<file path="config.mk">
export PLATFORM = asap7
export DESIGN_NAME = norm_shift29_flat
export DESIGN_NICKNAME = d
export VERILOG_FILES = /design/src/rtl/norm_shift29_if.sv /design/src/rtl/norm_shift29.sv /design/src/flat_wrapper.sv
export SDC_FILE = /design/constraint.sdc
export NUM_CORES = 1
export LEC_CHECK = 0
export ABC_AREA = 1
export ABC_CLOCK_PERIOD_IN_PS = 202
export BUFFER_PORTS_ARGS = -buffer_cell BUFx4_ASAP7_75t_R
export CORE_ASPECT_RATIO = 1.25
export CORE_MARGIN = 0.75
export CORE_UTILIZATION = 50
export CORNER = TC
export CTS_CLUSTER_DIAMETER = 8
export DETAILED_ROUTE_END_ITERATION = 8
export GPL_TIMING_DRIVEN = 1
export HOLD_SLACK_MARGIN = 5.0
export PLACE_DENSITY_LB_ADDON = 0.3
export RECOVER_POWER = 50
export REMOVE_ABC_BUFFERS = 1
export SYNTH_ARGS = -nofsm -noshare
export SYNTH_HDL_FRONTEND = slang
export SYNTH_SLANG_ARGS = --single-unit
</file>
<file path="constraint.sdc">
# times in ps, capacitances in fF
create_clock -name clk -period 202 [get_ports clk]
set_input_delay 20.2 -clock clk [delete_from_list [all_inputs] [get_ports clk]]
set_output_delay 20.2 -clock clk [all_outputs]
set_load 1 [all_outputs]
</file>
<file path="src/rtl/norm_shift29_if.sv">
// Upstream sum/exponent channel and downstream normalized-result channel for norm_shift29.
interface norm_shift29_if;
  logic        in_valid;
  logic        in_ready;
  logic [28:0] in_sum;
  logic [4:0]  in_exp;
  logic        out_valid;
  logic        out_ready;
  logic [27:0] out_mant;
  logic [4:0]  out_exp;
  logic [4:0]  out_shamt;
  logic        out_zero;
  logic        out_ovf;
  logic        out_unf;

  modport master (
    output in_valid, in_sum, in_exp, out_ready,
    input  in_ready, out_valid, out_mant, out_exp, out_shamt,
           out_zero, out_ovf, out_unf
  );

  modport slave (
    input  in_valid, in_sum, in_exp, out_ready,
    output in_ready, out_valid, out_mant, out_exp, out_shamt,
           out_zero, out_ovf, out_unf
  );
endinterface

</file>
<file path="src/rtl/norm_shift29.sv">
// Post-adder normalizer: handles carry/zero/normal inputs in one cycle and
// left-shifts one bit per cycle until the leading one reaches bit 27 or exp hits 0.
module norm_shift29 (
  input  logic             clk,
  input  logic             rstn,
  norm_shift29_if.slave    bus
);

  typedef enum logic [1:0] {
    IDLE  = 2'd0,
    SHIFT = 2'd1,
    DONE  = 2'd2
  } state_t;

  state_t      state_q, state_d;
  logic [27:0] mant_q, mant_d;
  logic [4:0]  exp_q, exp_d;
  logic [4:0]  shamt_q, shamt_d;
  logic        zero_q, zero_d;
  logic        ovf_q, ovf_d;
  logic        unf_q, unf_d;

  always_ff @(posedge clk or negedge rstn) begin
    if (!rstn) begin
      state_q <= IDLE;
      mant_q  <= '0;
      exp_q   <= '0;
      shamt_q <= '0;
      zero_q  <= 1'b0;
      ovf_q   <= 1'b0;
      unf_q   <= 1'b0;
    end else begin
      state_q <= state_d;
      mant_q  <= mant_d;
      exp_q   <= exp_d;
      shamt_q <= shamt_d;
      zero_q  <= zero_d;
      ovf_q   <= ovf_d;
      unf_q   <= unf_d;
    end
  end

  always_comb begin
    state_d = state_q;
    mant_d  = mant_q;
    exp_d   = exp_q;
    shamt_d = shamt_q;
    zero_d  = zero_q;
    ovf_d   = ovf_q;
    unf_d   = unf_q;

    unique case (state_q)
      IDLE: begin
        if (bus.in_valid) begin
          zero_d  = 1'b0;
          ovf_d   = 1'b0;
          unf_d   = 1'b0;
          shamt_d = '0;
          state_d = DONE;
          if (bus.in_sum == '0) begin
            mant_d = '0;
            exp_d  = '0;
            zero_d = 1'b1;
          end else if (bus.in_sum[28]) begin
            if (bus.in_exp == 5'd31) begin
              mant_d = '1;
              exp_d  = 5'd31;
              ovf_d  = 1'b1;
            end else begin
              mant_d = bus.in_sum[28:1];
              exp_d  = bus.in_exp + 5'd1;
            end
          end else begin
            mant_d = bus.in_sum[27:0];
            exp_d  = bus.in_exp;
            if (!bus.in_sum[27]) begin
              if (bus.in_exp == '0) unf_d = 1'b1;
              else                  state_d = SHIFT;
            end
          end
        end
      end

      SHIFT: begin
        mant_d  = {mant_q[26:0], 1'b0};
        exp_d   = (exp_q != '0) ? exp_q - 5'd1 : '0;
        shamt_d = shamt_q + 5'd1;
        // Exit is decided on the post-shift values: mant_q[26] becomes the new
        // leading bit, and exp_q==1 means the new exponent is 0.
        if (mant_q[26] || exp_q <= 5'd1) begin
          state_d = DONE;
          unf_d   = ~mant_q[26];
        end
      end

      DONE: begin
        if (bus.out_ready) state_d = IDLE;
      end

      default: state_d = IDLE;
    endcase
  end

  assign bus.in_ready  = (state_q == IDLE);
  assign bus.out_valid = (state_q == DONE);
  assign bus.out_mant  = mant_q;
  assign bus.out_exp   = exp_q;
  assign bus.out_shamt = shamt_q;
  assign bus.out_zero  = zero_q;
  assign bus.out_ovf   = ovf_q;
  assign bus.out_unf   = unf_q;

endmodule

</file>
<file path="src/flat_wrapper.sv">
// flat-port wrapper written by rule: the top's interface ports become plain ports
module norm_shift29_flat 
  (clk, rstn, bus_in_valid, bus_in_sum, bus_in_exp, bus_out_ready, bus_in_ready, bus_out_valid, bus_out_mant, bus_out_exp, bus_out_shamt, bus_out_zero, bus_out_ovf, bus_out_unf);
  norm_shift29_if bus_i ();
  input  logic clk;
  input  logic rstn;
  input wire logic [$bits(bus_i.in_valid)-1:0] bus_in_valid;
  input wire logic [$bits(bus_i.in_sum)-1:0] bus_in_sum;
  input wire logic [$bits(bus_i.in_exp)-1:0] bus_in_exp;
  input wire logic [$bits(bus_i.out_ready)-1:0] bus_out_ready;
  output wire logic [$bits(bus_i.in_ready)-1:0] bus_in_ready;
  output wire logic [$bits(bus_i.out_valid)-1:0] bus_out_valid;
  output wire logic [$bits(bus_i.out_mant)-1:0] bus_out_mant;
  output wire logic [$bits(bus_i.out_exp)-1:0] bus_out_exp;
  output wire logic [$bits(bus_i.out_shamt)-1:0] bus_out_shamt;
  output wire logic [$bits(bus_i.out_zero)-1:0] bus_out_zero;
  output wire logic [$bits(bus_i.out_ovf)-1:0] bus_out_ovf;
  output wire logic [$bits(bus_i.out_unf)-1:0] bus_out_unf;
  assign bus_i.in_valid = bus_in_valid;
  assign bus_i.in_sum = bus_in_sum;
  assign bus_i.in_exp = bus_in_exp;
  assign bus_i.out_ready = bus_out_ready;
  assign bus_in_ready = bus_i.in_ready;
  assign bus_out_valid = bus_i.out_valid;
  assign bus_out_mant = bus_i.out_mant;
  assign bus_out_exp = bus_i.out_exp;
  assign bus_out_shamt = bus_i.out_shamt;
  assign bus_out_zero = bus_i.out_zero;
  assign bus_out_ovf = bus_i.out_ovf;
  assign bus_out_unf = bus_i.out_unf;
  norm_shift29 u_core (.clk(clk), .rstn(rstn), .bus(bus_i));
endmodule
</file>
==> results.toml, run 1 <==
[status]
violations = "negative setup slack"
status = "finished with violations"

[final_layout]
fillCellCount = 500
final_layout_size_suffix_gt1_share_pct = 33.85
design_area_um2 = 67.37
n_antenna_cell = 0
multi_input_area_um2 = 26.42
nets = 622
register_area_um2 = 16.30
final_cell_mix = "BUFx4 (77), INVx1 (57), AO21x1 (57), BUFx3 (57)"
fin_util_pct = 71.75
instances_no_fill = 665
area_delta_synth_final_pct = 42.18
layout_commonest_cell = "BUFx4"

[sta]
tightest_slew_ps = 202.4
finalMaxSlewViolations = 0
setup_slack_ps = -22.10
hold_viol = 0
fmax_mhz = 4462
setup_viol = 45
period_share_pct = 110.9
fin_skew_ps = 2.979
layout_min_cycle_time_ps = 224.1
rsz0062_at_grt = "true"
slew_headroom_pct = 36.74

[floorplanning]
dieHeight_um = 12.38
dieWidth_um = 10.21
io_pins = 81
start_util_pct = 50.47
fp.coreArea_um2 = 93.90
die-area_um2 = 126.4
rows = 40

[yosys]
ys_seq_area_share_pct = 34.40
synth_warnings = 1
yosys.area_share.xor_xnor_pct = 1.354
synth_cell_types = 31
netlist_area_um2 = 47.39
synth_cells = 401
synth_compound_area_share_pct = 24.62
ys.flop_type = "DFFASRHQNx1"
synth_comb_area_leader = "simple AND/OR/NAND/NOR gates"
ys_ff_latch = 43
syn_area_per_cell_um2 = 0.1182
yosys.area_share.simple_pct = 28.89
synthAdderAreaFrac_pct = 0
synthArstFlopShare_pct = 100.0

[drt]
vias_per_cell = 6.048
dr.first_iter.drc_count = 67
firstDrtPassIters = 3
post_drt_wl_per_cell_um = 1.558
drtAntennaViolNets = 0
totalWireLength_um = 1036
drc = 0
vias = 4022

[pwr]
leakage_nw = 53.98
switching_share_pct = 37.55
power_frac_clock_pct = 9.2
power_frac_comb_pct = 64.4
seqPwrFrac_pct = 26.4
finalPower_w = 0.001785
irDropWorstVdd_mv = 7.647
powerDensity_nw_per_um2 = 26490
internal-power_w = 0.001115
p_switching_w = 0.0006702

[placed_design]
postPlaceCellArea_um2 = 61.92
globalplace.congestion = 0.5507
port_buffers = 80
dpl.hpwl_um = 800.6
place_inst = 623
dp_slack_ps = -26.22

[global_route]
grt_pass1_vias = 4009
grt_pass1_wl_um = 1723
overflow = 0
grt_max_degree = 44
grt_use_total_pct = 10.64

[critical_path]
r2r_end = "u_core.bus.out_mant[17]$_DFFE_PN0P_"
worstSetupStartpoint = "u_core.state_q[0]$_DFFE_PN0P_"
critPathCapture = "u_core.bus.out_mant[17]$_DFFE_PN0P_"
start_kind = "flop"
slowest_stage = "DFFASRHQNx1"
max_stage_delay_ps = 72
cp_max_fo = 19
crit_arrival_ps = 264
r2r_slack_ps = -22
cp.depth = 6
rr_worst_depth = 6
critical_path.endpoint_type = "flop"
cp_top_family = "flip-flops"
required_ps = 242
critical_path_class = "flop to flop"
crit_chain = "INVx3, OA21x2, INVx4, BUFx12f, AO21x1, OAI21x1"
worst_r2r_startpoint = "u_core.state_q[0]$_DFFE_PN0P_"
cp.buffers_inverters = 3

[clock_network]
cts_inserted_buffers = 5
max-clock-path-buffers = 2
clk_pin_slew_ps = 24
cts-root-buf = "BUFx4"
h-tree-depth = 2
clk_latency_ps = 57
cts.sinks = 43
cts_tree = "built"

[job]
max_cap_viol_count = 0

[worst_hold_path]
worstHoldPathCells = 4
holdCritPathClass = "input pin to flop"
==> what timing repair did <==
| action | 4_1_cts | 5_1_grt |
|---|---|---|
| hold buffers | 3 | 0 |
| hold endpoints to repair | 44 | 0 |
| resized for setup | 23 | 11 |
| cloned | 0 | 0 |
| pin swaps | 6 | 9 |
| setup buffers | 17 | 14 |
| setup endpoints to repair | 48 | 51 |
==> worst min-delay path by stage <==
stage	start	end	slack (ps)
after floorplan	rstn	u_core.bus.out_exp[0]$_DFFE_PN0P_	-1
after global placement	rstn	u_core.bus.out_zero$_DFFE_PN0P_	45
after detailed placement	rstn	u_core.bus.out_exp[2]$_DFFE_PN0P_	45
after CTS	bus_out_ready	u_core.state_q[1]$_DFFE_PN0P_	7
after global routing	bus_out_ready	u_core.state_q[1]$_DFFE_PN0P_	7
final	bus_out_ready	u_core.state_q[1]$_DFFE_PN0P_	8
==> metrics by stage <==
stage               setup TNS (ps)  hold slack, ps
CTS                         -545.0           7.016
finish                      -594.6           7.850
global route                -806.7           6.646
floorplan                    -3533         -0.9627
detailed placement          -831.9           45.24
global placement            -606.7           45.37
==> logic make-up (layout without fill, tap and decap cells) <==
| family | count (synthesis) | after routing |
|---|---|---|
| buf+inv | 86 | 228 |
| other cells | 1 | 43 |
| xor+xnor | 4 | 4 |
| compound gates | 114 | 114 |
| flops | 43 | 43 |
| simple gates | 153 | 153 |
==> registers in the layout, indices dropped and copies added (netlist names) <==
register / cells
u_core.bus.out_exp: 5
u_core.bus.out_mant: 28
u_core.bus.out_ovf: 1
u_core.bus.out_shamt: 5
u_core.bus.out_unf: 1
u_core.bus.out_zero: 1
u_core.state_q: 2
==> per-layer routing <==
metal	share of wire, %	track usage, %	vias up	wire length [um]
M7	0	0	-	0
M1	-	-	1601	-
M3	55	24.30	238	569
M4	9.2	2.942	53	95
M6	0	0	0	0
M5	4.3	3.378	0	45
M2	31	20.84	2130	325
==> worst register-to-register path: stages, from the launching register on <==
cell and delay (ps):
DFFASRHQNx1 72, INVx3 20, OA21x2 30, INVx4 15
BUFx12f 25, AO21x1 32, OAI21x1 13
==> synthesized netlist by cell type, types with 4 or more instances <==
master | number | share of area, %
NAND2x1 | 50 | 9.2
BUFx6f | 4 | 1.2
OA21x2 | 6 | 1.3
BUFx2 | 9 | 1.4
OAI21x1 | 30 | 7.4
AND2x2 | 9 | 1.7
OR3x1 | 6 | 1.1
AND3x1 | 30 | 5.5
AO21x1 | 57 | 11
INVx1 | 60 | 5.5
DFFASRHQNx1 | 43 | 34
NOR2x1 | 50 | 9.2
AOI21x1 | 16 | 3.9
BUFx3 | 7 | 1.3
==> power by group through the flow <==
stage	Sequential (W)	Clock [W]	Combinational, W
floorplan	0.000475	0	0.000571
global placement	0.000480	0	0.000955
detailed placement	0.000479	0	0.000965
CTS	0.000471	0.000166	0.00109
global route	0.000477	0.000174	0.00120
finish	0.000470	0.000164	0.00115
==> final cells by class <==
| type | count | share of cell area, % |
|---|---|---|
| multi-input combinational | 271 | 39.21 |
| timing repair buffer | 157 | 24.65 |
| sequential | 43 | 24.19 |
| inverter | 63 | 4.306 |
| tap | 80 | 3.462 |
| tie | 43 | 2.792 |
| clock buffer | 8 | 1.385 |
No activity file was read; power rests on OpenSTA's default activity.
==> inputs of run 2 (changes only) <==
--- a/config.mk
+++ b/config.mk
@@ -7,13 +7,13 @@
 export LEC_CHECK = 0
 export ABC_AREA = 1
 export ABC_CLOCK_PERIOD_IN_PS = 202
-export BUFFER_PORTS_ARGS = -buffer_cell BUFx4_ASAP7_75t_R
 export CORE_ASPECT_RATIO = 1.25
 export CORE_MARGIN = 0.75
-export CORE_UTILIZATION = 50
+export CORE_UTILIZATION = 58
 export CORNER = TC
 export CTS_CLUSTER_DIAMETER = 8
 export DETAILED_ROUTE_END_ITERATION = 8
+export DONT_BUFFER_PORTS = 1
 export GPL_TIMING_DRIVEN = 1
 export HOLD_SLACK_MARGIN = 5.0
 export PLACE_DENSITY_LB_ADDON = 0.3
==> run 2 against run 1 <==
  * The run still ends with negative setup slack unresolved
  * Register-to-register slack got worse by 5 ps
  * Final area shrank 11%
  * Combinational power shrank 25%
  * Worst setup slack worse by 4.6 ps
  * Non-clock buffer count shrank 47
  * Sequential share of layout area increased by 3.0 points
  * Maximum frequency is 2.0% lower
  * Total power down 17%
  * Wire length rose by 3.1%
  * Largest power group unchanged
  * Highest routed layer unchanged
==> results.toml, run 2 (synthesized netlist as in run 1, its figures left out) <==
[floorplanning]
fp.coreArea_um2 = 80.38
dieWidth_um = 9.584
start_util_pct = 58.95
io_pins = 81
dieHeight_um = 11.61
die-area_um2 = 111.2
rows = 37

[clock_network]
h-tree-depth = 2
max-clock-path-buffers = 2
clk_pin_slew_ps = 41
cts_tree = "built"
clk_latency_ps = 58
cts-root-buf = "BUFx2"
cts.sinks = 43
cts_inserted_buffers = 5

[drt]
post_drt_wl_per_cell_um = 1.745
vias_per_cell = 6.430
dr_wl_m3_um = 598
drc = 0
vias = 3935
drtAntennaViolNets = 0
wl_m2_um = 309
wl_m4_um = 112
firstDrtPassIters = 3
totalWireLength_um = 1068
dr.first_iter.drc_count = 67

[job]
max_cap_viol_count = 0

[critical_path]
crit_arrival_ps = 267
cp_max_fo = 12
critical_path_class = "flop to flop"
start_kind = "flop"
required_ps = 241
rr_worst_depth = 6
r2r_end = "u_core.bus.out_mant[7]$_DFFE_PN0P_"
r2r_slack_ps = -27
worst_r2r_startpoint = "u_core.state_q[0]$_DFFE_PN0P_"
worstSetupStartpoint = "u_core.state_q[0]$_DFFE_PN0P_"
critical_path.endpoint_type = "flop"

[placed_design]
place_inst = 529
port_buffers = 0
globalplace.congestion = 0.5512
dp_slack_ps = -23.28
dpl.hpwl_um = 746.4

[sta]
slew_headroom_pct = 42.13
setup_viol = 40
fin_skew_ps = 6.195
rsz0062_at_grt = "true"
layout_min_cycle_time_ps = 228.7
tns_ps = -776.3
fmax_mhz = 4372
hold_viol = 0
fin_hold_ws_ps = 4.818
tightest_slew_ps = 185.2
setup_slack_ps = -26.72
period_share_pct = 113.2
finalMaxSlewViolations = 0

[status]
status = "finished with violations"
violations = "negative setup slack"

[final_layout]
nets = 575
layout_commonest_cell = "BUFx2"
fin_util_pct = 74.66
n_antenna_cell = 0
final_layout_size_suffix_gt1_share_pct = 27.51
fillCellCount = 410
instances_no_fill = 612
final_cell_mix = "BUFx2 (66), INVx1 (59), AO21x1 (57), NAND2x1 (50), NOR2x1 (49)"
area_delta_synth_final_pct = 26.65
largest_reg_flops = 28

[pwr]
powerDensity_nw_per_um2 = 24750
irDropWorstVdd_mv = 6.134
leakage_nw = 42.52

[worst_hold_path]
hp-start = "bus_in_sum[24]"
holdCritPathClass = "input pin to flop"
holdPathEnd = "u_core.state_q[1]$_DFFE_PN0P_"
worstHoldPathCells = 5

[global_route]
grt_pass1_vias = 3822
grt_pass1_wl_um = 1749
overflow = 0
grt_max_degree = 44
grt_use_total_pct = 12.23
-- run 2: worst max-delay path, cell delays in order, from the launching register on --
cell	delay, ps
DFFASRHQNx1	76
INVx3	17
OA21x2	29
INVx4	17
BUFx12f	25
AO21x1	26
OAI21x1	14
-- run 2: metrics by stage --
step | power [W] | cell area (um^2)
floorplan | 0.001045 | 47.02
global placement | 0.001215 | 52.65
detailed placement | 0.001227 | 52.65
CTS | 0.001455 | 59.17
global route | 0.001541 | 60.01
finish | 0.001485 | 60.01
-- run 2: where the power goes --
| group | switching (W) | internal, W | total [W] |
|---|---|---|---|
| clock | 0.0000852 | 0.0000644 | 0.000150 |
| sequential | 0.0000752 | 0.000399 | 0.000474 |
| combinational | 0.000464 | 0.000398 | 0.000862 |
| total | 0.000624 | 0.000861 | 0.00149 |
-- run 2: per-layer routing --
metal	part of all wire (%)	vias up	GRT usage [%]
M1	-	1507	-
M5	4.4	0	3.508
M2	29	2104	22.90
M3	56	265	28.41
M4	10	59	4.178
M7	0	-	0
M6	0	0	0
-- run 2: layout make-up --
class                   count  area, um^2  area share (%)
flip-flops and latches     43       16.30           27.16
repair buffers            110       9.637           16.06
clock buffers               7      0.7436           1.239
inverters                  63       2.858           4.762
well taps                  74       2.158           3.596
clock inverters             1     0.07290          0.1215
multi-input cells         271       26.36           43.93
tie cells                  43       1.881           3.134
-- run 2: timing repair --
| item | CTS | global route |
|---|---|---|
| hold buffers | 60 | 1 |
| setup buffers | 6 | 8 |
| gates cloned | 1 | 0 |
| hold endpoints to repair | 80 | 1 |
| endpoints found under the setup margin | 42 | 45 |
| gates resized for setup | 13 | 3 |
| pin swaps | 2 | 5 |
-- run 2: worst max-delay path by stage --
stage	end	slack, ps	cells past startpoint
2_1_floorplan	u_core.bus.out_mant[27]$_DFFE_PN0P_	-100	5
3_3_place_gp	u_core.bus.out_mant[6]$_DFFE_PN0P_	-16	6
3_5_place_dp	u_core.bus.out_mant[5]$_DFFE_PN0P_	-23	6
4_1_cts	u_core.bus.out_mant[24]$_DFFE_PN0P_	-25	6
5_1_grt	u_core.bus.out_mant[5]$_DFFE_PN0P_	-31	6
6_report	u_core.bus.out_mant[7]$_DFFE_PN0P_	-27	6
==> inputs of run 3 (changes only) <==
--- a/config.mk
+++ b/config.mk
@@ -5,16 +5,15 @@
 export SDC_FILE = /design/constraint.sdc
 export NUM_CORES = 1
 export LEC_CHECK = 0
-export ABC_AREA = 1
 export ABC_CLOCK_PERIOD_IN_PS = 202
 export CORE_ASPECT_RATIO = 1.25
 export CORE_MARGIN = 0.75
-export CORE_UTILIZATION = 58
+export CORE_UTILIZATION = 57
 export CORNER = TC
 export CTS_CLUSTER_DIAMETER = 8
 export DETAILED_ROUTE_END_ITERATION = 8
 export DONT_BUFFER_PORTS = 1
-export GPL_TIMING_DRIVEN = 1
+export GPL_TIMING_DRIVEN = 0
 export HOLD_SLACK_MARGIN = 5.0
 export PLACE_DENSITY_LB_ADDON = 0.3
 export RECOVER_POWER = 50
==> run 3 against run 2 <==
  * The flow still finishes with violations (negative setup slack)
  * Wire length up 7.0%
  * Worst hold slack better by 2.3 ps
  * Register-to-register slack about the same
  * Critical path type unchanged
  * Critical endpoint is now u_core.bus.out_mant[2]$_DFFE_PN0P_
  * Largest cell class unchanged
==> results.toml, run 3 <==
[clock_network]
max-clock-path-buffers = 2
h-tree-depth = 2
cts-root-buf = "BUFx2"
cts_tree = "built"
clk_pin_slew_ps = 40
cts.sinks = 43
clk_latency_ps = 56
cts_inserted_buffers = 5

[drt]
totalWireLength_um = 1143
drtAntennaViolNets = 0
vias = 3759
drc = 0
dr.first_iter.drc_count = 76
firstDrtPassIters = 4
vias_per_cell = 7.488
post_drt_wl_per_cell_um = 2.277

[floorplanning]
dieHeight_um = 11.12
start_util_pct = 58.27
rows = 35
die-area_um2 = 102.3
dieWidth_um = 9.198
io_pins = 81
fp.coreArea_um2 = 72.46

[sta]
tightest_slew_ps = 194.9
finalMaxSlewViolations = 0
slew_headroom_pct = 39.10
fin_skew_ps = 5.554
rsz0062_at_grt = "true"
layout_min_cycle_time_ps = 227.6
period_share_pct = 112.7
setup_viol = 45
setup_slack_ps = -25.64
fin_hold_ws_ps = 7.136
fmax_mhz = 4393
hold_viol = 0

[critical_path]
cp.buffers_inverters = 1
critical_path_class = "flop to flop"
max_stage_delay_ps = 82
r2r_slack_ps = -26
cp_top_family = "compound AO/OA/AOI/OAI gates"
critPathCapture = "u_core.bus.out_mant[2]$_DFFE_PN0P_"
cp.depth = 4
required_ps = 255
crit_arrival_ps = 281
r2r_end = "u_core.bus.out_mant[2]$_DFFE_PN0P_"
start_kind = "flop"
worstSetupStartpoint = "u_core.state_q[1]$_DFFE_PN0P_"
cp_max_fo = 7
crit_chain = "BUFx6f, AO32x2, OA211x2, AO21x1"
critical_path.endpoint_type = "flop"
worst_r2r_startpoint = "u_core.state_q[1]$_DFFE_PN0P_"
rr_worst_depth = 4
slowest_stage = "DFFASRHQNx1"

[global_route]
grt_max_degree = 44
overflow = 0
grt_pass1_vias = 3477
grt_use_total_pct = 13.45
grt_pass1_wl_um = 1749

[pwr]
irDropWorstVdd_mv = 6.895
finalPower_w = 0.001374
leakage_nw = 37.56
powerDensity_nw_per_um2 = 26470

[yosys]
yosys.area_share.simple_pct = 23.27
synth_compound_area_share_pct = 29.18
synth_area_leader_cell = "DFFASRHQNx1"
ys_ff_latch = 43
ys.flop_type = "DFFASRHQNx1"
ys_seq_area_share_pct = 38.60
synth_cells = 339
synth_comb_area_leader = "compound AO/OA/AOI/OAI gates"
netlist_area_um2 = 42.22
ys_top_cells_by_count = "AO21x1 (63), INVx1 (48), DFFASRHQNx1 (43), NAND2x1 (33), AND2x2 (32)"
yosysTopAreaCellShare_pct = 38.60
synthArstFlopShare_pct = 100.0
yosysMostFrequentCell = "AO21x1"
synth.area.top_cells = "DFFASRHQNx1 (39%), AO21x1 (13%), OA211x2 (7.7%)"
yosys.area_share.xor_xnor_pct = 0
synthAdderAreaFrac_pct = 0
synth_warnings = 1
synth_cell_types = 28
syn_area_per_cell_um2 = 0.1246

[status]
status = "finished with violations"
violations = "negative setup slack"

[final_layout]
layout_commonest_cell = "AO21x1"
design_area_um2 = 51.90
final_cell_mix = "AO21x1 (63), INVx1 (45), DFFASRHQNx1 (43), TIEHIx1 (43), BUFx2 (36)"
area_delta_synth_final_pct = 22.93
n_antenna_cell = 0
fillCellCount = 395
final_layout_size_suffix_gt1_share_pct = 35.42
fin_util_pct = 71.63
nets = 469
largest_reg_flops = 28

[placed_design]
globalplace.congestion = 0.5617
postPlaceCellArea_um2 = 44.53
dpl.hpwl_um = 650
dp_slack_ps = -214.4
port_buffers = 0

[job]
max_cap_viol_count = 0

[worst_hold_path]
holdCritPathClass = "input pin to flop"
hp-start = "bus_in_sum[22]"
[run 3: cell count changes in the layout (fill, tap and decap cells not counted), moves of 17 or more]
cell,delta
AND2x2,+23
NAND2x1,-17
NOR2x1,-46
OAI21x1,-22
AND3x1,-25
BUFx2,-30
OA211x2,+28
BUFx3,-26
[run 3: cell type report]
type / instances / area, um^2 / share of cell area, %
well taps: 70 / 2.041 / 3.933
inverters: 49 / 2.304 / 4.438
repair buffers: 53 / 4.826 / 9.298
multi-input cells: 232 / 23.15 / 44.61
flip-flops and latches: 43 / 16.30 / 31.40
repair inverters: 4 / 0.4228 / 0.8146
clock buffers: 8 / 0.9769 / 1.882
tie cells: 43 / 1.881 / 3.624
[run 3: report_power, final]
part / switching [W] / total, W / internal, W
clock: 0.0000841 / 0.000171 / 0.0000873
sequential: 0.0000911 / 0.000477 / 0.000386
combinational: 0.000376 / 0.000726 / 0.000350
total: 0.000551 / 0.00137 / 0.000823
[run 3: what timing repair did]
item	4_1_cts	5_1_grt
gates resized for setup	23	6
setup buffers	20	0
endpoints found under the setup margin	45	47
pin swaps	22	11
gates cloned	13	1
endpoints found under the hold margin	71	8
hold buffers	22	8
[run 3: kinds of logic (layout without fill, tap and decap cells)]
group / count (synthesis) / after routing
other: 1 / 43
and+or+nand+nor: 106 / 106
AOI/OAI and AO/OA: 119 / 126
DFF: 43 / 43
buffers and inverters: 70 / 114
[run 3: how the worst min path moves through the flow]
stage | end | depth (start not counted)
global route | u_core.bus.out_mant[8]$_DFFE_PN0P_ | 3
CTS | u_core.bus.out_mant[6]$_DFFE_PN0P_ | 3
finish | u_core.bus.out_mant[22]$_DFFE_PN0P_ | 3
detailed placement | u_core.bus.out_mant[20]$_DFFE_PN0P_ | 0
floorplan | u_core.bus.out_exp[0]$_DFFE_PN0P_ | 0
global placement | u_core.bus.out_mant[19]$_DFFE_PN0P_ | 0
[run 3: metal layers]
| metal | vias to the layer above | wire length [um] | GRT usage [%] |
|---|---|---|---|
| M6 | 0 | 0 | 0 |
| M4 | 55 | 171 | 5.632 |
| M7 | - | 0 | 0 |
| M2 | 2014 | 333 | 26.16 |
| M5 | 0 | 68 | 4.950 |
| M3 | 359 | 571 | 28.86 |
| M1 | 1331 | - | - |
[run 3: worst min-delay path, cell delays in order]
cell	delay, ps
AO21x1	17
OA211x2	30
AO21x1	18
[run 3: metrics by stage]
step,cells,TNS [ps]
floorplan,360,-5287
global placement,430,-7438
detailed placement,430,-7417
CTS,493,-674.9
global route,502,-1015
finish,502,-883.3
